===== src/rtl/dma_pkg.sv =====
// Shared definitions for the DMA reader/writer pair.
// Contents:
//   REG_*        byte offsets of the configuration registers in the dbus window
//   STAT_*       bit positions inside the STATUS register
//   dma_state_e  transfer FSM encoding used by both DMA directions
//   reg_offset   turns dbus word-select bits into a byte offset for decoding
package dma_pkg;

  localparam logic [4:0] REG_ADDR   = 5'h00;
  localparam logic [4:0] REG_STEP   = 5'h04;
  localparam logic [4:0] REG_CYCLES = 5'h08;
  localparam logic [4:0] REG_BLOCKS = 5'h0C;
  localparam logic [4:0] REG_START  = 5'h10;
  localparam logic [4:0] REG_STOP   = 5'h14;
  localparam logic [4:0] REG_STATUS = 5'h18;
  localparam logic [4:0] REG_RSVD   = 5'h1C;

  localparam int STAT_BLOCK_DONE = 0;
  localparam int STAT_XFER_DONE  = 1;
  localparam int STAT_FINISHED   = 2;

  typedef enum logic [1:0] {
    ST_IDLE = 2'd0,
    ST_WAIT = 2'd1,
    ST_REQ  = 2'd2,
    ST_PUSH = 2'd3
  } dma_state_e;

  // Register decode works on whole words; the two byte-lane bits are ignored.
  function automatic logic [4:0] reg_offset(input logic [2:0] word_sel);
    return {word_sel, 2'b00};
  endfunction

endpackage


===== src/rtl/dma_regs.sv =====
// Configuration register block for the DMA engines (dbus wishbone slave).
// Ports:
//   clk, rst                 clock, synchronous active-high reset
//   wb_dbus_cyc/we/adr/dat   slave request from the CPU
//   dbus_rdt, dbus_ack       read data (zero outside the ack cycle), ack pulse
//   status                   {finished, xfer_done, block_done} from the engine
//   cfg_addr/step/cycles/blocks  current configuration
//   start_pulse, start_repeat    START written (held repeat bit alongside)
//   stop_pulse                   STOP written
//   wr_busy                  a register write is being accepted or just landed;
//                            the engine holds off new block requests meanwhile
module dma_regs
  import dma_pkg::*;
#(
  parameter logic [31:0] ADDR  = 32'h65,
  parameter int          WIDTH = 8
) (
  input  logic        clk,
  input  logic        rst,
  input  logic        wb_dbus_cyc,
  input  logic        wb_dbus_we,
  input  logic [31:0] wb_dbus_adr,
  input  logic [31:0] wb_dbus_dat,
  output logic [31:0] dbus_rdt,
  output logic        dbus_ack,
  input  logic [2:0]  status,
  output logic [31:0] cfg_addr,
  output logic [31:0] cfg_step,
  output logic [31:0] cfg_cycles,
  output logic [31:0] cfg_blocks,
  output logic        start_pulse,
  output logic        start_repeat,
  output logic        stop_pulse,
  output logic        wr_busy
);

  logic        ack_q, ack_d;
  logic [31:0] rdt_q, rdt_d;
  logic [31:0] addr_q, addr_d;
  logic [31:0] step_q, step_d;
  logic [31:0] cycles_q, cycles_d;
  logic [31:0] blocks_q, blocks_d;
  logic        start_q, start_d;
  logic        repeat_q, repeat_d;
  logic        stop_q, stop_d;
  logic        wr_ack_q, wr_ack_d;

  logic        sel_match;
  logic        hit;
  logic [4:0]  offset;
  logic        unused_adr_bits;

  assign sel_match = (wb_dbus_adr[31 -: WIDTH] == ADDR[WIDTH-1:0]);
  // The ~ack_q term makes every access exactly one ack long even though the
  // master only drops cyc in the ack cycle.
  assign hit       = wb_dbus_cyc & sel_match & ~ack_q;
  assign offset    = reg_offset(wb_dbus_adr[4:2]);
  assign unused_adr_bits = ^{wb_dbus_adr[31-WIDTH:5], wb_dbus_adr[1:0]};

  always_comb begin
    ack_d    = hit;
    rdt_d    = '0;
    addr_d   = addr_q;
    step_d   = step_q;
    cycles_d = cycles_q;
    blocks_d = blocks_q;
    start_d  = 1'b0;
    repeat_d = repeat_q;
    stop_d   = 1'b0;
    wr_ack_d = hit & wb_dbus_we;
    if (hit && wb_dbus_we) begin
      case (offset)
        REG_ADDR:   addr_d   = wb_dbus_dat;
        REG_STEP:   step_d   = wb_dbus_dat;
        REG_CYCLES: cycles_d = wb_dbus_dat;
        REG_BLOCKS: blocks_d = wb_dbus_dat;
        REG_START: begin
          start_d  = 1'b1;
          repeat_d = wb_dbus_dat[0];
        end
        REG_STOP:   stop_d   = 1'b1;
        default: ;
      endcase
    end else if (hit) begin
      case (offset)
        REG_ADDR:   rdt_d = addr_q;
        REG_STEP:   rdt_d = step_q;
        REG_CYCLES: rdt_d = cycles_q;
        REG_BLOCKS: rdt_d = blocks_q;
        REG_STATUS: rdt_d = {29'd0, status};
        default:    rdt_d = '0;
      endcase
    end
  end

  always_ff @(posedge clk) begin
    if (rst) begin
      ack_q    <= 1'b0;
      rdt_q    <= '0;
      addr_q   <= '0;
      step_q   <= '0;
      cycles_q <= '0;
      blocks_q <= '0;
      start_q  <= 1'b0;
      repeat_q <= 1'b0;
      stop_q   <= 1'b0;
      wr_ack_q <= 1'b0;
    end else begin
      ack_q    <= ack_d;
      rdt_q    <= rdt_d;
      addr_q   <= addr_d;
      step_q   <= step_d;
      cycles_q <= cycles_d;
      blocks_q <= blocks_d;
      start_q  <= start_d;
      repeat_q <= repeat_d;
      stop_q   <= stop_d;
      wr_ack_q <= wr_ack_d;
    end
  end

  assign dbus_ack     = ack_q;
  assign dbus_rdt     = rdt_q;
  assign cfg_addr     = addr_q;
  assign cfg_step     = step_q;
  assign cfg_cycles   = cycles_q;
  assign cfg_blocks   = blocks_q;
  assign start_pulse  = start_q;
  assign start_repeat = repeat_q;
  assign stop_pulse   = stop_q;
  assign wr_busy      = (hit & wb_dbus_we) | wr_ack_q;

endmodule


===== src/rtl/dma_reader.sv =====
// Memory-to-peripheral DMA engine (read direction).
// Ports:
//   wb_clk, wb_rst           clock, synchronous active-high reset
//   wb_dbus_*, dbus_rdt/ack  CPU configuration port (see dma_regs)
//   xfer_block               request one more block from memory
//   xfer_we/adr/dat          sink write port, one strobe per fetched word
//   block_done, xfer_done    progress flags (also visible in STATUS)
//   dma_cyc/we/sel/adr/dat   read-only wishbone master towards RAM
//   dma_ack, dma_rdt         master ack and read data
module dma_reader
  import dma_pkg::*;
#(
  parameter logic [31:0] ADDR        = 32'h65,
  parameter int          WIDTH       = 8,
  parameter int          XFER_ADDR_W = 16
) (
  input  logic                   wb_clk,
  input  logic                   wb_rst,
  input  logic                   wb_dbus_cyc,
  input  logic                   wb_dbus_we,
  input  logic [31:0]            wb_dbus_adr,
  input  logic [31:0]            wb_dbus_dat,
  output logic [31:0]            dbus_rdt,
  output logic                   dbus_ack,
  input  logic                   xfer_block,
  output logic                   xfer_we,
  output logic [XFER_ADDR_W-1:0] xfer_adr,
  output logic [31:0]            xfer_dat,
  output logic                   block_done,
  output logic                   xfer_done,
  output logic                   dma_cyc,
  output logic                   dma_we,
  output logic [3:0]             dma_sel,
  output logic [31:0]            dma_adr,
  output logic [31:0]            dma_dat,
  input  logic                   dma_ack,
  input  logic [31:0]            dma_rdt
);

  logic [31:0] cfg_addr, cfg_step, cfg_cycles, cfg_blocks;
  logic        start_pulse, start_repeat, stop_pulse, wr_busy;
  logic [2:0]  status;

  dma_state_e  state_q, state_d;
  logic [31:0] ptr_q, ptr_d;
  logic [31:0] idx_q, idx_d;
  logic [31:0] blk_q, blk_d;
  logic        block_done_q, block_done_d;
  logic        xfer_done_q, xfer_done_d;
  logic        finished_q, finished_d;
  logic        repeat_q, repeat_d;
  logic        done_pulse_q, done_pulse_d;
  logic        pend_q, pend_d;
  logic        stopping_q, stopping_d;
  logic        dma_cyc_q, dma_cyc_d;
  logic [31:0] dma_adr_q, dma_adr_d;
  logic        xfer_we_q, xfer_we_d;
  logic [XFER_ADDR_W-1:0] xfer_adr_q, xfer_adr_d;
  logic [31:0] xfer_dat_q, xfer_dat_d;

  logic        cfg_ok, last_word, last_blk, block_req;

  always_comb begin
    status                  = '0;
    status[STAT_BLOCK_DONE] = block_done_q;
    status[STAT_XFER_DONE]  = xfer_done_q;
    status[STAT_FINISHED]   = finished_q;
  end

  dma_regs #(
    .ADDR  (ADDR),
    .WIDTH (WIDTH)
  ) u_regs (
    .clk          (wb_clk),
    .rst          (wb_rst),
    .wb_dbus_cyc  (wb_dbus_cyc),
    .wb_dbus_we   (wb_dbus_we),
    .wb_dbus_adr  (wb_dbus_adr),
    .wb_dbus_dat  (wb_dbus_dat),
    .dbus_rdt     (dbus_rdt),
    .dbus_ack     (dbus_ack),
    .status       (status),
    .cfg_addr     (cfg_addr),
    .cfg_step     (cfg_step),
    .cfg_cycles   (cfg_cycles),
    .cfg_blocks   (cfg_blocks),
    .start_pulse  (start_pulse),
    .start_repeat (start_repeat),
    .stop_pulse   (stop_pulse),
    .wr_busy      (wr_busy)
  );

  assign cfg_ok    = (cfg_cycles != 32'd0) && (cfg_blocks != 32'd0);
  assign last_word = !((idx_q + 32'd1) < cfg_cycles);
  assign last_blk  = !((blk_q + 32'd1) < cfg_blocks);
  // A block request that collides with a register write is parked in pend_q
  // and replayed once the write has landed.
  assign block_req = xfer_block | pend_q;

  always_comb begin
    state_d      = state_q;
    ptr_d        = ptr_q;
    idx_d        = idx_q;
    blk_d        = blk_q;
    block_done_d = block_done_q;
    xfer_done_d  = xfer_done_q;
    finished_d   = finished_q;
    repeat_d     = repeat_q;
    done_pulse_d = done_pulse_q;
    pend_d       = pend_q;
    stopping_d   = stopping_q;
    dma_cyc_d    = dma_cyc_q;
    dma_adr_d    = dma_adr_q;
    xfer_we_d    = 1'b0;
    xfer_adr_d   = xfer_adr_q;
    xfer_dat_d   = '0;

    // A START seen mid-pass only retargets the repeat decision.
    if (start_pulse) repeat_d = start_repeat;

    case (state_q)
      ST_IDLE: begin
        if (start_pulse) begin
          ptr_d        = cfg_addr;
          idx_d        = '0;
          blk_d        = '0;
          block_done_d = 1'b0;
          xfer_done_d  = 1'b0;
          finished_d   = 1'b0;
          done_pulse_d = 1'b0;
          pend_d       = 1'b0;
          if (cfg_ok) begin
            state_d = ST_WAIT;
          end else begin
            // Empty transfer: finished at once, never touches the bus.
            xfer_done_d = 1'b1;
            finished_d  = 1'b1;
          end
        end
      end

      ST_WAIT: begin
        if (done_pulse_q) begin
          xfer_done_d  = 1'b0;
          done_pulse_d = 1'b0;
        end
        if (block_req && !xfer_done_q) begin
          if (wr_busy) begin
            pend_d = 1'b1;
          end else begin
            pend_d       = 1'b0;
            block_done_d = 1'b0;
            dma_cyc_d    = 1'b1;
            dma_adr_d    = ptr_q;
            state_d      = ST_REQ;
          end
        end
      end

      ST_REQ: begin
        if (dma_ack) begin
          dma_cyc_d = 1'b0;
          ptr_d     = ptr_q + cfg_step;
          if (stopping_q) begin
            // Bus cycle finished for a stopped transfer; drop the word.
            stopping_d = 1'b0;
            state_d    = ST_IDLE;
          end else begin
            xfer_we_d  = 1'b1;
            xfer_dat_d = dma_rdt;
            xfer_adr_d = idx_q[XFER_ADDR_W-1:0];
            state_d    = ST_PUSH;
          end
        end
      end

      ST_PUSH: begin
        if (!last_word) begin
          idx_d     = idx_q + 32'd1;
          dma_cyc_d = 1'b1;
          dma_adr_d = ptr_q;
          state_d   = ST_REQ;
        end else begin
          idx_d        = '0;
          blk_d        = blk_q + 32'd1;
          block_done_d = 1'b1;
          if (!last_blk) begin
            state_d = ST_WAIT;
          end else if (!repeat_q) begin
            xfer_done_d = 1'b1;
            finished_d  = 1'b1;
            state_d     = ST_IDLE;
          end else begin
            // Looping pass: announce completion for one cycle and rewind.
            xfer_done_d  = 1'b1;
            done_pulse_d = 1'b1;
            ptr_d        = cfg_addr;
            blk_d        = '0;
            state_d      = ST_WAIT;
          end
        end
      end

      default: state_d = ST_IDLE;
    endcase

    // STOP wins over the normal flow, except that an open bus cycle must be
    // allowed to finish before the engine can go idle.
    if (stop_pulse) begin
      block_done_d = 1'b0;
      xfer_done_d  = 1'b0;
      finished_d   = 1'b0;
      done_pulse_d = 1'b0;
      pend_d       = 1'b0;
      if (state_q == ST_REQ && !dma_ack) begin
        stopping_d = 1'b1;
      end else begin
        state_d    = ST_IDLE;
        dma_cyc_d  = 1'b0;
        xfer_we_d  = 1'b0;
        xfer_dat_d = '0;
        stopping_d = 1'b0;
      end
    end
  end

  always_ff @(posedge wb_clk) begin
    if (wb_rst) begin
      state_q      <= ST_IDLE;
      ptr_q        <= '0;
      idx_q        <= '0;
      blk_q        <= '0;
      block_done_q <= 1'b0;
      xfer_done_q  <= 1'b0;
      finished_q   <= 1'b0;
      repeat_q     <= 1'b0;
      done_pulse_q <= 1'b0;
      pend_q       <= 1'b0;
      stopping_q   <= 1'b0;
      dma_cyc_q    <= 1'b0;
      dma_adr_q    <= '0;
      xfer_we_q    <= 1'b0;
      xfer_adr_q   <= '0;
      xfer_dat_q   <= '0;
    end else begin
      state_q      <= state_d;
      ptr_q        <= ptr_d;
      idx_q        <= idx_d;
      blk_q        <= blk_d;
      block_done_q <= block_done_d;
      xfer_done_q  <= xfer_done_d;
      finished_q   <= finished_d;
      repeat_q     <= repeat_d;
      done_pulse_q <= done_pulse_d;
      pend_q       <= pend_d;
      stopping_q   <= stopping_d;
      dma_cyc_q    <= dma_cyc_d;
      dma_adr_q    <= dma_adr_d;
      xfer_we_q    <= xfer_we_d;
      xfer_adr_q   <= xfer_adr_d;
      xfer_dat_q   <= xfer_dat_d;
    end
  end

  assign xfer_we    = xfer_we_q;
  assign xfer_adr   = xfer_adr_q;
  assign xfer_dat   = xfer_dat_q;
  assign block_done = block_done_q;
  assign xfer_done  = xfer_done_q;
  assign dma_cyc    = dma_cyc_q;
  assign dma_we     = 1'b0;
  assign dma_sel    = dma_cyc_q ? 4'hF : 4'h0;
  assign dma_adr    = dma_adr_q;
  assign dma_dat    = '0;

endmodule


===== config.mk =====
export PLATFORM = ihp-sg13g2
export DESIGN_NAME = dma_reader
export DESIGN_NICKNAME = d
export VERILOG_FILES = /design/src/rtl/dma_pkg.sv /design/src/rtl/dma_regs.sv /design/src/rtl/dma_reader.sv
export SDC_FILE = /design/constraint.sdc
export NUM_CORES = 1
export LEC_CHECK = 0
export BUFFER_PORTS_ARGS = -buffer_cell sg13g2_buf_2
export CAP_MARGIN = 20
export CORE_MARGIN = 20
export CORE_UTILIZATION = 55
export DETAILED_ROUTE_END_ITERATION = 12
export PLACE_DENSITY = 0.87
export SYNTH_ARGS = -nofsm -noshare
export SYNTH_HDL_FRONTEND = slang
export SYNTH_SLANG_ARGS = --single-unit

===== constraint.sdc =====
create_clock -name wb_clk -period 8 [get_ports wb_clk]
set_input_delay 0.8 -clock wb_clk [delete_from_list [all_inputs] [get_ports wb_clk]]
set_output_delay 0.8 -clock wb_clk [all_outputs]
set_load 0.03 [all_outputs]

### After elaboration in Yosys (flattened, before gate mapping)

Cells that the tools add are included.

* bits in registers: 352
* input port bits: 102
* output and inout port bits: 154

* add/sub/neg operators: 3
* magnitude comparators: 2
* eq/ne operators: 20
* muxes and demuxes: 76
* bitwise logic cells: 9
* reduce and logical (&&, ||, !) cells: 36

Operator list (number)
* $mux W32: 18
* $pmux W32 S2: 3
* $pmux W32 S5: 1
* $pmux W32 S3: 1
* $add A32 B1 Y32 const B: 2
* $lt A32 B32 Y1: 2
* $reduce_bool A32 Y1: 2
* $mux W1: 36
* $add A32 B32 Y32: 1
* $reduce_and A5 Y1: 4
* $mux W2: 9
* $ne A2 B2 Y1 const B: 9
* $reduce_and A2 Y1: 7
* $pmux W1 S3: 4
* $reduce_bool A2 Y1: 5
* $eq A3 B3 Y1 const B: 3
* $reduce_and A3 Y1: 3
* $eq A8 B7 Y1 const B: 1
* $pmux W2 S4: 1
* $eq A3 B2 Y1 const B: 2
* $reduce_and A6 Y1: 1
* $reduce_bool A3 Y1: 2
* $logic_not A5 Y1: 1
* $eq A2 B2 Y1 const B: 2
* other kinds (14): 26

### Logic depth before layout (Yosys ltp)

Gate-level depths: netlist of run 1.

* word-level depth: 10
* gate-level depth with buffers: 25
* mapped depth without buffers: 15

### Cells and area by module

A second synthesis of run 1 with hierarchy kept.

* cell total of the unflattened synthesis: 2645
* area total of the unflattened synthesis: 41154.0 sq um

Modules (own cells, without submodules)
* dma_reader: instances 1, cells each 2033, area an instance 26802.3 sq um
* dma_regs: instances 1, cells each 612, area an instance 14351.7 sq um

### Worst setup path after synthesis of run 1

OpenSTA, ideal clock, no wires.

* path type: reg-to-reg
* start: reg idx_q[1]
* end: reg ptr_q[31]
* setup time: 126 ps
* data arrival time: 2739 ps
* data required time: 7874 ps
* slack: 5135 ps
* cell stages (with the launch flop): 25
* path buffers: 9
* clock period less this slack: 2865 ps
* cell sequence: dfrbpq_1 -> buf_8 -> nand3_1 -> buf_4 -> nor4_2 -> and4_1 -> buf_8 -> and4_1 -> and3_2 -> buf_8 -> and3_2 -> buf_8 -> a21oi_2 -> o21ai_1 -> nand3_1 -> buf_2 -> and2_1 -> a221oi_1 -> buf_4 -> a221oi_1 -> nand2b_2 -> buf_8 -> buf_16 -> or4_1 -> a21oi_1

* longest elaborated chain between the ends: 4

Ends and longest elaborated chain
* from (decl): RTL line dma_reader.sv:46 `logic [31:0] idx_q, idx_d;`
* from (signal assigned): RTL line dma_reader.sv:248 `idx_q <= idx_d;`
* $add A32 B1 Y32: RTL line dma_reader.sv:94 `assign last_word = !((idx_q + 32'd1) < cfg_cycles);`
* $lt A32 B32 Y1: RTL line dma_reader.sv:94
* $ne A2 B2 Y1 (no source line)
* $reduce_and A6 Y1 (no source line)
* to (signal assigned): RTL line dma_reader.sv:247 `ptr_q <= ptr_d;`
* to (decl): RTL line dma_reader.sv:45 `logic [31:0] ptr_q, ptr_d;`

No other way between the ends.
A chain may end at the register's enable or synchronous reset.

### Worst setup path after layout of run 1

* start: reg blk_q[2]
* end: reg blk_q[6]

* longest elaborated chain between the ends: 5
* elaborated cells on any way between the ends: 6

Ends and longest elaborated chain
* from (decl): RTL line dma_reader.sv:47 `logic [31:0] blk_q, blk_d;`
* from (signal assigned): RTL line dma_reader.sv:249 `blk_q <= blk_d;`
* $add A32 B1 Y32 (*): RTL line dma_reader.sv:95, dma_reader.sv:185
* $lt A32 B32 Y1 / $mux W32 (equally long branches): RTL line dma_reader.sv:95, dma_reader.sv:189
* $mux W32 (*): RTL line dma_reader.sv:187 `if (!last_blk) begin`
* $mux W32 (*): RTL line dma_reader.sv:178 `if (!last_word) begin`
* $pmux W32 S2 (*): RTL line dma_reader.sv:121 `case (state_q)`

Mark *: on every way between the ends. The rest lies on a longest branch, timed or not. The select of a mux whose other input is x is not followed.

==> results summary, run 1 <==
The hold violation count in the final report came out at 0. Input and output buffers added on the ports amount to 201. The largest stage delay on the critical path is 0.49 ns.

The synthesized-area fraction occupied by ao, oa, aoi and oai cells came out at 0.1895. The sequential element share of the synthesized area came out at 0.4337. The initial antenna violation count is 0. The wire length of the first global-routing pass is 139.0 mm. The initial standard-cell utilization of the core came out at 0.5600. The post-route antenna net violation count is 0. The number of hold-repair buffers added at the cts stage is 0. Across the routed clock network, the largest skew measured is 0.01299 ns. The number of detailed-routing iterations run before antenna repair came out at 5.

The wire length the detailed router placed on Metal2 is 46.88 mm. The final count of pins violating max slew came out at 0. For the final routed database, the setup TNS stands at 0 ns. The final cell utilization of the core came out at 0.6239.

The capture point of the critical path is blk_q[6]. The setup path with the least slack is of type flop to flop. The switching part of the total came out at 0.1493. The worst setup slack for register-to-register paths is 3.76 ns. The critical path launch point is blk_q[2]. The total number of nets in the final design is 3362.

The first routing iteration left 1709 violations. The mux contribution to synthesized area is 0.003697. The mean number of vias per cell is 6.454.

The commonest cells after synthesis are nand2_1 (464), a21oi_1 (396), dfrbpq_1 (352), buf_1 (330), o21ai_1 (206). The smallest hold slack came out at 0.2923 ns. The finished cells cover 0.04430 mm^2. Setup repair after global routing left no endpoint under its margin. In this run the core area contains 70 standard-cell rows.

The worst register-to-register path begins at blk_q[2]. In this run the critical register-to-register path is captured at blk_q[6]. The Metal4 track demand over resource in global routing is 0.01144. The clock latency on the worst-skew pair is 0.34 ns. After global routing the overflow that remains totals 0. The number of tap instances came out at 0. The global-route total usage across every layer is 0.1234. The number of global-route vias before repair was 19265.

The slowest cell on the critical path is a221oi_1. The pre-CTS setup slack is 3.844 ns. The area of the die came out at 0.09540 mm^2. The required arrival time at the worst endpoint is 8.21 ns.

The time the worst path needs with I/O delays and setup came out at 4.242 ns. Along the worst path, the maximum fanout reaches 8. Of the total power, registers draw 0.605.

For this design the total switching power over the nets is 0.0005880 W. The Metal4 wire length came out at 8.183 mm. The simple logic cell fraction of the synthesized area came out at 0.2429. The number of placed I/O pins came out at 256. In the routed design, unresolved DRC markers number 0. The Yosys warning count came out at 1. The number of buffers added by the clock tree synthesis step is 53.

By area, the combinational part of the netlist is dominated by simple AND/OR/NAND/NOR gates. Power spread over the standard cell area amounts to 88.91 mW/mm^2. The cell type with the largest total area after synthesis is dfrbpq_1. Walking the worst path, the cells encountered are nand4_1, or4_1, or4_1, nor3_1, a221oi_1, a21oi_1, nor2_1, and3_1, a221oi_1, a21oi_1, a221oi_1, buf_1, buf_1, buf_1, buf_1, nor2_1, o21ai_1, a21oi_1. The final wirelength is 93.01 mm.

In this run the static leakage power is 1880 nW. The die is 308.9 um tall. The Metal3 layer usage reported by global route came out at 0.1769. Setup slack on the critical path of the routed design comes to 3.758 ns. The xor and xnor area share after synthesis is 0.01935. The buffer count from post-CTS setup fixing is 0. CTS placed an instance of buf_8 at the clock tree root. The internal power is 0.003349 W.

The number of setup violations in the final report is 0. STA classifies the critical path startpoint as a flop. In this run the tightest slew margin relative to its limit is 0.7539. The Metal2 track demand over resource is 0.3214.

The number of maximum-capacitance constraint violations came out at 0. By area the synthesized netlist is led by dfrbpq_1 (43%), a21oi_1 (9.0%), nand2_1 (8.5%). The mean area per synthesized cell came out at 13.93 um^2.

The total standard cell area after synthesis came out at 0.03976 mm^2. Synthesis produced a netlist whose cell count is 2855. After clock tree synthesis, the clock-pin slew on the worst setup and hold paths is 0.03 ns.

For this run, the top clock speed supported by timing is 235.7 MHz. The post-synthesis to final-layout area growth is 11.41%. The horizontal extent of the die came out at 308.9 um. The global routing stage identified its most utilized layer as Metal2. Entering global routing, the biggest net connects 9 pins. The clock net in this run drives a total of 352 sinks. The number of max-fanout violations in the final report is 0. The share of final-layout standard cells stronger than drive strength 1 is 0.08614. The category of the worst setup path capture point is a flop. Summing all placed instances gives a cell area of 0.04191 mm^2. The congestion estimate from routability-driven global placement came to 0.5294.

In this run the deepest clock path goes through 3 buffers. In the post-synthesis netlist, the cell with the most instances is nand2_1. The kind of path behind the tightest hold check is flop to flop. The leading register cell type out of synthesis is dfrbpq_1. For the worst flop-to-flop path, the logic depth is 18. For the worst setup path, the data arrival time is 4.45 ns. Detailed routing placed a total of 37.85 mm of wire on Metal3.

Dividing the detail-routed wire length by the instance count gives 28.51 um. The count of different cell masters after synthesis is 42. The final cycle utilization of the critical path is 0.5303.

The fraction of post-synthesis cell area in the top cell type by area came out at 0.4337. Of the total power, combinational logic draws 0.020. In this design, the critical path's most frequently occurring cell is buf_1. In this run, post-CTS repair resized a total of 0 instances.

The run finished with clean final reports. The total inserted antenna cells is 0. The peak ir drop on the vdd network came out at 0.003234 V. CTS built an H-tree with a depth of 3. The transition time of the tightest slew-check pin is 0.6170 ns. The part of the power in the clock network is 0.374. The placeable core region came out at 0.07100 mm^2. TritonCTS built the clock tree. The routed via count is 21053. The total of flip-flops plus latches after synthesis came out at 352.

The wire-length estimate of the detail-placed layout is 72.82 mm.
## power by group through the flow
stage	Sequential, W	Combinational [W]	Clock [W]
final	0.00238	0.0000800	0.00147
after global routing	0.00238	0.0000882	0.00154
after CTS	0.00238	0.0000742	0.00148
after detailed placement	0.00240	0.0000737	0
after global placement	0.00240	0.0000726	0
after floorplan	0.00240	0.0000474	0
## per-layer routing
| metal | up-vias | share of wire |
|---|---|---|
| Metal1 | 10220 | - |
| Metal2 | 9597 | 0.50 |
| Metal5 | - | 0.0010 |
| Metal3 | 1221 | 0.41 |
| Metal4 | 15 | 0.088 |
## through the flow
stage	cells	power, W
2_1_floorplan	3238	0.002452
3_3_place_gp	3205	0.002477
3_5_place_dp	3205	0.002478
4_1_cts	3262	0.003936
5_1_grt	3262	0.004013
6_report	3262	0.003938
## final cells by class
type	instances	area [um^2]
inverters	90	491.7
multi-input cells	1978	18110
repair buffers	400	3268
fillers	3693	26700
clock buffers	57	2390
flip-flops and latches	352	17240
tie cells	385	2794
## cell usage in the layout (no fill, tap or decap), types with 32 or more instances in the layout
cell type,n
nand2_1,464
a21oi_1,396
dfrbpq_1,352
tiehi,352
o21ai_1,206
buf_2,201
buf_1,199
nor2_1,191
a22oi_1,115
inv_1,89
and2_1,86
nand2b_1,72
nor3_1,66
nand3_1,65
buf_16,48
xnor2_1,37
tielo,33
nor2b_1,32
a221oi_1,32
## cells by family (layout without fill, tap and decap cells)
kind of cell,after synthesis,after routing
other cells,2,385
simple gates,1141,1141
xor+xnor,53,53
buf+inv,523,547
flops,352,352
mux,7,7
compound gates,777,777
## sequential cells by signal, indices dropped and copies added (netlist names), 2 cells and up
signal,cells
blk_q,32
dma_adr,32
idx_q,32
ptr_q,32
u_regs.cfg_addr,32
u_regs.cfg_blocks,32
u_regs.cfg_cycles,32
u_regs.cfg_step,32
u_regs.dbus_rdt,32
xfer_dat,32
xfer_adr,16
state_q,2
## worst max-delay path: cells and delay by family, from the launching register on
kind / cells / cell delay (ns)
DFF: 1 / 0.25
buffers and inverters: 4 / 0.86
AOI/OAI and AO/OA: 7 / 1.46
and+or+nand+nor: 7 / 1.54
## how the worst min path moves through the flow
stage,from,end,slack (ns),depth (start not counted)
floorplan,u_regs.start_repeat,repeat_q,0.27,2
global placement,dma_adr[22],dma_adr[22],0.28,2
detailed placement,xfer_adr[4],xfer_adr[4],0.29,2
CTS,xfer_adr[4],xfer_adr[4],0.30,2
global route,dma_adr[29],dma_adr[29],0.31,2
finish,dma_adr[30],dma_adr[30],0.29,2
Power figures use the tool's default switching activity.
==> run 2, diff against run 1 <==
- ABC_AREA: not set -> 1
- CORE_UTILIZATION: 55 -> 53
- PLACE_DENSITY: 0.87 -> 0.89
- clock period: 8 -> 3.8 ns (I/O delays scaled with it)
==> run 2 against run 1 <==
  * Sequential cell count unchanged
  * Cell area shrank 4.6%
  * Register-to-register slack worse by 3.7 ns
  * Via count fell by 12%
  * Clock skew is essentially flat
  * Global-route usage is 1.3 points lower
  * Wire length decreased by 14%
  * Maximum frequency rose by 14%
  * Non-clock buffer count is 51 higher
  * Largest cell class is now sequential cells
  * Largest power group unchanged
  * Highest routed layer unchanged
==> results summary, run 2 <==
The number of detailed-routing iterations run before antenna repair is 7 (+2). Sorting the synthesized cells by area gives the leading types as dfrbpq_1 (49%), a21oi_1 (9.4%), nand2_1 (6.5%). The Metal3 layer usage reported by global route is 0.1588 (-0.01813). By instance count, the leading cell after synthesis is a21oi_1.

The mean routed wirelength per cell is 26.47 um (-7.2%). The sequential standard cell area is 0.01725 mm^2 (about the same). The total inserted antenna cells came to 0 (unchanged). The Metal4 track demand over resource in global routing came to 0.007164 (-0.004279). The fmax is 269.0 MHz (+14%).

The leakage power is 1706 nW (-9.2%). Among all flip-flop cells after synthesis, the most frequent one is dfrbpq_1. The number of buffers and inverters on the critical path was 4 (unchanged). The transition time of the tightest slew-check pin is 0.6934 ns (+0.07649 ns). The critical path is of the flop to flop type. Setup repair after global routing could not meet its margin everywhere.

The xor and xnor area share after synthesis came out at 0.02370 (+0.004348). Sorting the synthesized cells by how often they occur yields a21oi_1 (363), dfrbpq_1 (352), nand2_1 (313), inv_1 (256), o21ai_1 (211). The clock slew seen by the registers of the worst setup and hold paths came out at 0.03 ns (about the same). The number of rows created at floorplan came out at 67 (-4.3%). The placeable core region came to 0.06492 mm^2 (-8.6%). The die height is 296.7 um (-3.9%).

The number of placed I/O pins is 256 (unchanged). The number of global-route vias before repair came out at 16959 (-12%). The initial antenna violation count is 0 (unchanged).

The number of buffers added by the clock tree synthesis step came to 53 (unchanged). The final count of pins violating max slew came out at 0 (unchanged). The total standard cell area after synthesis was 0.03492 mm^2 (-12%). The total number of nets in the final design is 3126 (-7.0%).

The total area of multi-input combinational cells came out at 0.01400 mm^2 (-23%). The synthesized-area fraction occupied by ao, oa, aoi and oai cells came out at 0.1818 (-0.007679). The cell that appears most often on the critical path is nand2_1. The quantity of I/O buffers inserted on ports was 201 (unchanged).

The cell count after synthesis came out at 2371 (-17%). The worst setup path is captured at a flop. The total of flip-flops plus latches after synthesis came to 352 (unchanged).

The mean number of vias per cell is 6.098 (-5.5%). The wire length of the first global-routing pass came out at 118.0 mm (-15%). The global-route total usage across every layer came out at 0.1105 (-0.01294). The total negative slack was 0 ns (unchanged). The cell type with the largest total area after synthesis is dfrbpq_1.

The worst-path maximum fanout is 8 (unchanged). The total clock sinks is 352 (unchanged). The final weighted congestion in routability-driven placement came out at 0.5683 (+7.3%). The largest buffer count on any clock path came out at 3 (unchanged). After synthesis, the largest family of logic cells by area is simple AND/OR/NAND/NOR gates. The CTS tree is done. The time the worst path needs with I/O delays and setup was 3.717 ns (-0.5252 ns). The clock latency on the worst-skew pair came to 0.32 ns (-0.02 ns). The type of element launching the critical path is a flop. The post-synthesis to final-layout area growth came out at 21.08%. The routed via count came out at 18452 (-12%). The critical path arrival came out at 3.91 ns (-0.54 ns). The kind of path behind the tightest hold check is primary input to flop.

The maximum number of pins on one net before global-route repair came to 9 (unchanged). The largest stage delay on the critical path came out at 0.21 ns (-0.28 ns). The placed wire-length estimate came to 59.88 mm (-18%).

The share of final-layout standard cells stronger than drive strength 1 came out at 0.1355 (+0.04935). The count of different cell masters after synthesis is 37 (-12%). The most common cell after layout, fill and taps aside is a21oi_1.

The number of tap instances is 0 (unchanged). The remaining global-route overflow is 0 (unchanged). In the layout the commonest cells are a21oi_1 (354), tiehi (352), dfrbpq_1 (348). The hold violation count in the final report is 0 (unchanged).

The sequential element share of the synthesized area was 0.4939 (+0.06018). The mean area per synthesized cell came out at 14.73 um^2 (+5.7%). The initial standard-cell utilization of the core came out at 0.5379 (-0.02216). The family with the most delay on the worst path is simple AND/OR/NAND/NOR gates.

The number of setup violations in the final report is 0 (unchanged). The Yosys warning count came to 1 (unchanged). The post-detailed-route DRC marker count came out at 0 (unchanged). The routing layer with the top usage in global route is Metal2. The smallest hold slack came out at 0.2111 ns (-0.08116 ns). The area of the die came out at 0.08801 mm^2 (-7.7%).

The horizontal extent of the die is 296.7 um (-3.9%). The number of DRC markers after the initial detailed-route iteration is 1574 (-7.9%). The simple logic cell fraction of the synthesized area is 0.1906 (-0.05231). The final wirelength came out at 80.11 mm (-14%).

The Metal2 track demand over resource came out at 0.2909 (-0.03042). The filler cell count in the final layout came out at 3012 (-18%). The peak ir drop on the vdd network was 0.004013 V (+24%). The tree is rooted in a buf_8.

The number of maximum-capacitance constraint violations came out at 0 (unchanged). The number of max-fanout violations in the final report was 0 (unchanged). The tightest slew margin relative to the limit is 0.7234 (-0.03051). The number of hold-repair buffers added at the cts stage is 0 (unchanged).

The worst setup skew after layout came to 0.01285 ns (-0.0001325 ns). The slowest cell on the critical path is nand4_1. The flow ran to the end, and the final reports show no timing, DRC or antenna violations. The final cycle utilization of the critical path came out at 0.9781 (+0.4479).

The number of H-tree branching levels is 3 (unchanged). The fraction of post-synthesis cell area in the top cell type by area came out at 0.4939 (+0.06018). The mux contribution to synthesized area came out at 0 (-0.003697). The required arrival time at the worst endpoint came out at 3.99 ns (-4.22 ns). The post-route antenna net violation count is 0 (unchanged). The power per cell area came out at 195.9 mW/mm^2 (+120%).
-- run 2: cell count changes after synthesis, sizes merged, moves of 33 or more --
cell    change
a21oi      -33
and2       -83
buf       -197
inv       +170
nand2     -146
nand2b     -38
nor2b      +57
-- run 2: worst paths after layout --
check	from	end	slack, ns	cells past startpoint
worst max-delay path	blk_q[0]	ptr_q[28]	0.08	30
worst min-delay path	wb_dbus_adr[3]	u_regs.stop_pulse	0.21	2
worst max register to register	blk_q[0]	ptr_q[28]	0.08	30
worst min register to register	xfer_adr[15]	xfer_adr[15]	0.29	2
-- run 2: report_power, final --
group | switching (W) | internal (W) | total (W)
registers | 0.000000255 | 0.00502 | 0.00502
logic | 0.000144 | 0.0000408 | 0.000185
clock network | 0.00108 | 0.00200 | 0.00308
-- run 2: metrics by stage --
step / power, W / area, um^2 / utilization / setup slack, ns / std cells
final: 0.008281 / 42280 / 0.6512 / 0.08306 / 3026
after CTS: 0.008268 / 41180 / 0.6344 / 0.01044 / 2973
after global placement: 0.005227 / 38660 / 0.5955 / 0.04017 / 2902
after floorplan: 0.005178 / 37700 / - / 0.5223 / 2754
after detailed placement: 0.005230 / 38660 / 0.5955 / -0.2178 / 2902
after global routing: 0.008424 / 42280 / 0.6512 / -0.2873 / 3026
-- run 2: final cells by class --
class,count,share of cell area
flip-flops and latches,352,0.4081
repair buffers,451,0.1040
inverters,260,0.03416
clock buffers,57,0.05652
tie cells,385,0.06609
multi-input cells,1521,0.3312
-- run 2: repair_timing --
action                     CTS  global route
resized for setup            2           103
pin swaps                    5            47
setup buffers               14            56
setup endpoints to repair  112           134
-- run 2: cell families (layout without fill, tap and decap cells) --
logic type	count (synthesis)	in the layout
AOI/OAI and AO/OA	677	677
xor gates and xnor gates	57	57
buffers and inverters	496	768
DFF	352	352
other	2	385
and+or+nand+nor	787	787
-- run 2: metal layers --
layer | vias up | wire length [um] | part of all wire
Metal4 | 32 | 7582 | 0.095
Metal1 | 8943 | - | -
Metal2 | 8400 | 40630 | 0.51
Metal3 | 1077 | 31670 | 0.40
Metal5 | - | 234 | 0.0029
==> run 3, diff against run 2 <==
- SETUP_SLACK_MARGIN: not set -> 0.2
==> run 3 against run 2 <==
  * Sequential cell count is the same
  * Critical path type unchanged
  * Clock power is essentially flat
  * Largest power group unchanged
  * Maximum frequency is 3.2% lower
  * The run now ends with negative setup slack unresolved
  * Register-to-register slack got worse by 0.12 ns
==> results summary, run 3 (same netlist as run 2, synthesis figures left out) <==
The Metal3 wire length is 32.56 mm (+2.8%). The post-layout total power is 0.008289 W (+0.11%). The maximum number of pins on one net before global-route repair came out at 9 (unchanged). The total inserted antenna cells came to 0 (unchanged). The number of max-fanout violations in the final report came out at 0 (unchanged). The total clock sinks was 352 (unchanged).

The flow ran to the end, but the final reports show violations. The number of maximum-capacitance constraint violations is 0 (unchanged). The final reports fail on negative setup slack. The hold violation count in the final report came to 0 (unchanged). The final cell utilization of the core came out at 0.6699 (+0.01864). The horizontal extent of the die was 296.7 um (unchanged). The routed via count is 18979 (+2.9%).

The mean routed wirelength per cell is 27.19 um (+2.7%). The peak ir drop on the vdd network came out at 0.006688 V (+67%). The remaining global-route overflow came out at 0 (unchanged). The initial standard-cell utilization of the core is 0.5379 (unchanged). The global-route total usage across every layer is 0.1126 (+0.002056).

The critical path arrival came out at 4.03 ns (+0.12 ns). The slowest cell on the critical path is dfrbpq_2. The cell depth of the worst flop-to-flop path was 35 (+17%).

The quantity of I/O buffers inserted on ports was 201 (unchanged). The clock latency on the worst-skew pair is 0.33 ns (about the same). The kind of path behind the tightest hold check is primary input to flop. STA classifies the critical path startpoint as a flop. The tightest slew margin relative to the limit is 0.7221 (-0.001387). The number of setup violations in the final report came out at 36 (+36). The required arrival time at the worst endpoint was 3.99 ns (about the same). The die height was 296.7 um (unchanged). The power per cell area came out at 190.6 mW/mm^2 (-2.7%).

The mean number of vias per cell came out at 6.146 (+0.79%). The final critical-path setup slack is -0.03980 ns (-0.1229 ns). The total number of nets in the final design was 3188 (+2.0%).

The time the worst path needs with I/O delays and setup came out at 3.840 ns (+0.1229 ns). The share of final-layout standard cells stronger than drive strength 1 came out at 0.1590 (+0.02351). The number of detailed-routing iterations run before antenna repair is 5 (-2). Leaving out fill and tap cells, the most frequent cell in the layout is tiehi. The final weighted congestion in routability-driven placement came out at 0.5683 (unchanged).

The final count of pins violating max slew came to 0 (unchanged). The number of tap instances was 0 (unchanged). The clock slew seen by the registers of the worst setup and hold paths is 0.03 ns (about the same). The largest buffer count on any clock path came to 3 (unchanged). The post-route standard cell area excluding fillers was 0.04349 mm^2 (+2.9%). The category of the most critical setup path is flop to flop. The category of the worst setup path capture point is a flop. Relative to the synthesized area, the layout overhead comes to 24.54%. The number of placed I/O pins was 256 (unchanged). The final wirelength came out at 83.95 mm (+4.8%). The placeable core region came to 0.06492 mm^2 (unchanged). The Metal4 wire length was 8.524 mm (+12%). The tree is rooted in a buf_8. The worst-path maximum fanout came out at 7 (-1).

The post-detailed-route DRC marker count is 0 (unchanged). The worst setup skew after layout came out at 0.009797 ns (-0.003057 ns). The initial antenna violation count is 0 (unchanged). The number of hold-repair buffers added at the cts stage came to 0 (unchanged).

The largest stage delay on the critical path is 0.19 ns (-0.02 ns). The total placed instance area came to 0.03866 mm^2 (unchanged). The final cycle utilization of the critical path is 1.010 (+0.03233). TritonCTS built the clock tree. The number of H-tree branching levels is 3 (unchanged).

The wire length the detailed router placed on Metal2 came to 42.64 mm (+4.9%). The top cell types in the final layout, fill and taps aside, are tiehi (352), dfrbpq_1 (346), a21oi_1 (340). The placed wire-length estimate was 59.88 mm (unchanged). The fmax is 260.4 MHz (-3.2%).

The wire length of the first global-routing pass came out at 120.1 mm (+1.8%). Setup repair after global routing could not meet its margin everywhere. The post-route antenna net violation count came to 0 (unchanged).

The number of buffers added by the clock tree synthesis step came to 53 (unchanged). The area of the die is 0.08801 mm^2 (unchanged). The number of global-route vias before repair is 17174 (+1.3%). The number of rows created at floorplan is 67 (unchanged).

The number of DRC markers after the initial detailed-route iteration is 1789 (+14%). The leakage power is 1669 nW (-2.2%). The transition time of the tightest slew-check pin came out at 0.6969 ns (+0.003476 ns).

The count of cells along the worst hold path is 2 (unchanged).
## run 3: cell types whose count changed in the layout (fill, tap and decap cells not counted), sizes merged
cell  before  now
buf      508  570
## run 3: critical path, delay by kind of cell, from the launching register on
kind                   cells  cell delay [ns]
and+or+nand+nor           23             2.43
AOI/OAI and AO/OA          3             0.24
buffers and inverters      9             0.83
DFF                        1             0.19
## run 3: routing by layer
metal	global-route usage	share of wire	up-vias
Metal4	0.007502	0.10	24
Metal2	0.2987	0.51	8687
Metal5	0.0009663	0.0028	-
Metal3	0.1588	0.39	1199
Metal1	-	-	9069
## run 3: final timing paths
path                        from                end  slack, ns
hold reg to reg     xfer_adr[15]       xfer_adr[15]       0.29
setup reg to reg        idx_q[0]        dma_adr[11]      -0.04
setup / recovery        idx_q[0]        dma_adr[11]      -0.04
hold / removal    wb_dbus_adr[3]  u_regs.stop_pulse       0.21
## run 3: power breakdown
part           internal, W  switching (W)
logic            0.0000409       0.000146
clock network      0.00200        0.00108
registers          0.00502    0.000000258
total              0.00706        0.00123
## run 3: area by class of cell
cell class,count,area (um^2)
timing repair buffer,513,5372
tie,385,2794
fill,2883,21430
clock buffer,57,2390
multi-input combinational,1521,14210
inverter,260,1461
sequential,352,17250
## run 3: timing repair
item / in CTS / in global routing
gates resized for setup: 20 / 200
pin swaps: 17 / 74
setup buffers: 55 / 74
setup endpoints to repair: 133 / 135
gates cloned: 0 / 0
## run 3: through the flow
stage / TNS [ns] / worst slack (ns) / hold WS (ns) / instances
floorplan: 0 / 0.5223 / 0.2715 / 2754
global placement: 0 / 0.04017 / 0.2748 / 2902
detailed placement: -11.38 / -0.2178 / 0.2823 / 2902
CTS: 0 / 0.1966 / 0.1651 / 3014
global route: -25.24 / -0.2992 / 0.1500 / 3088
finish: -0.5786 / -0.03980 / 0.2066 / 3088
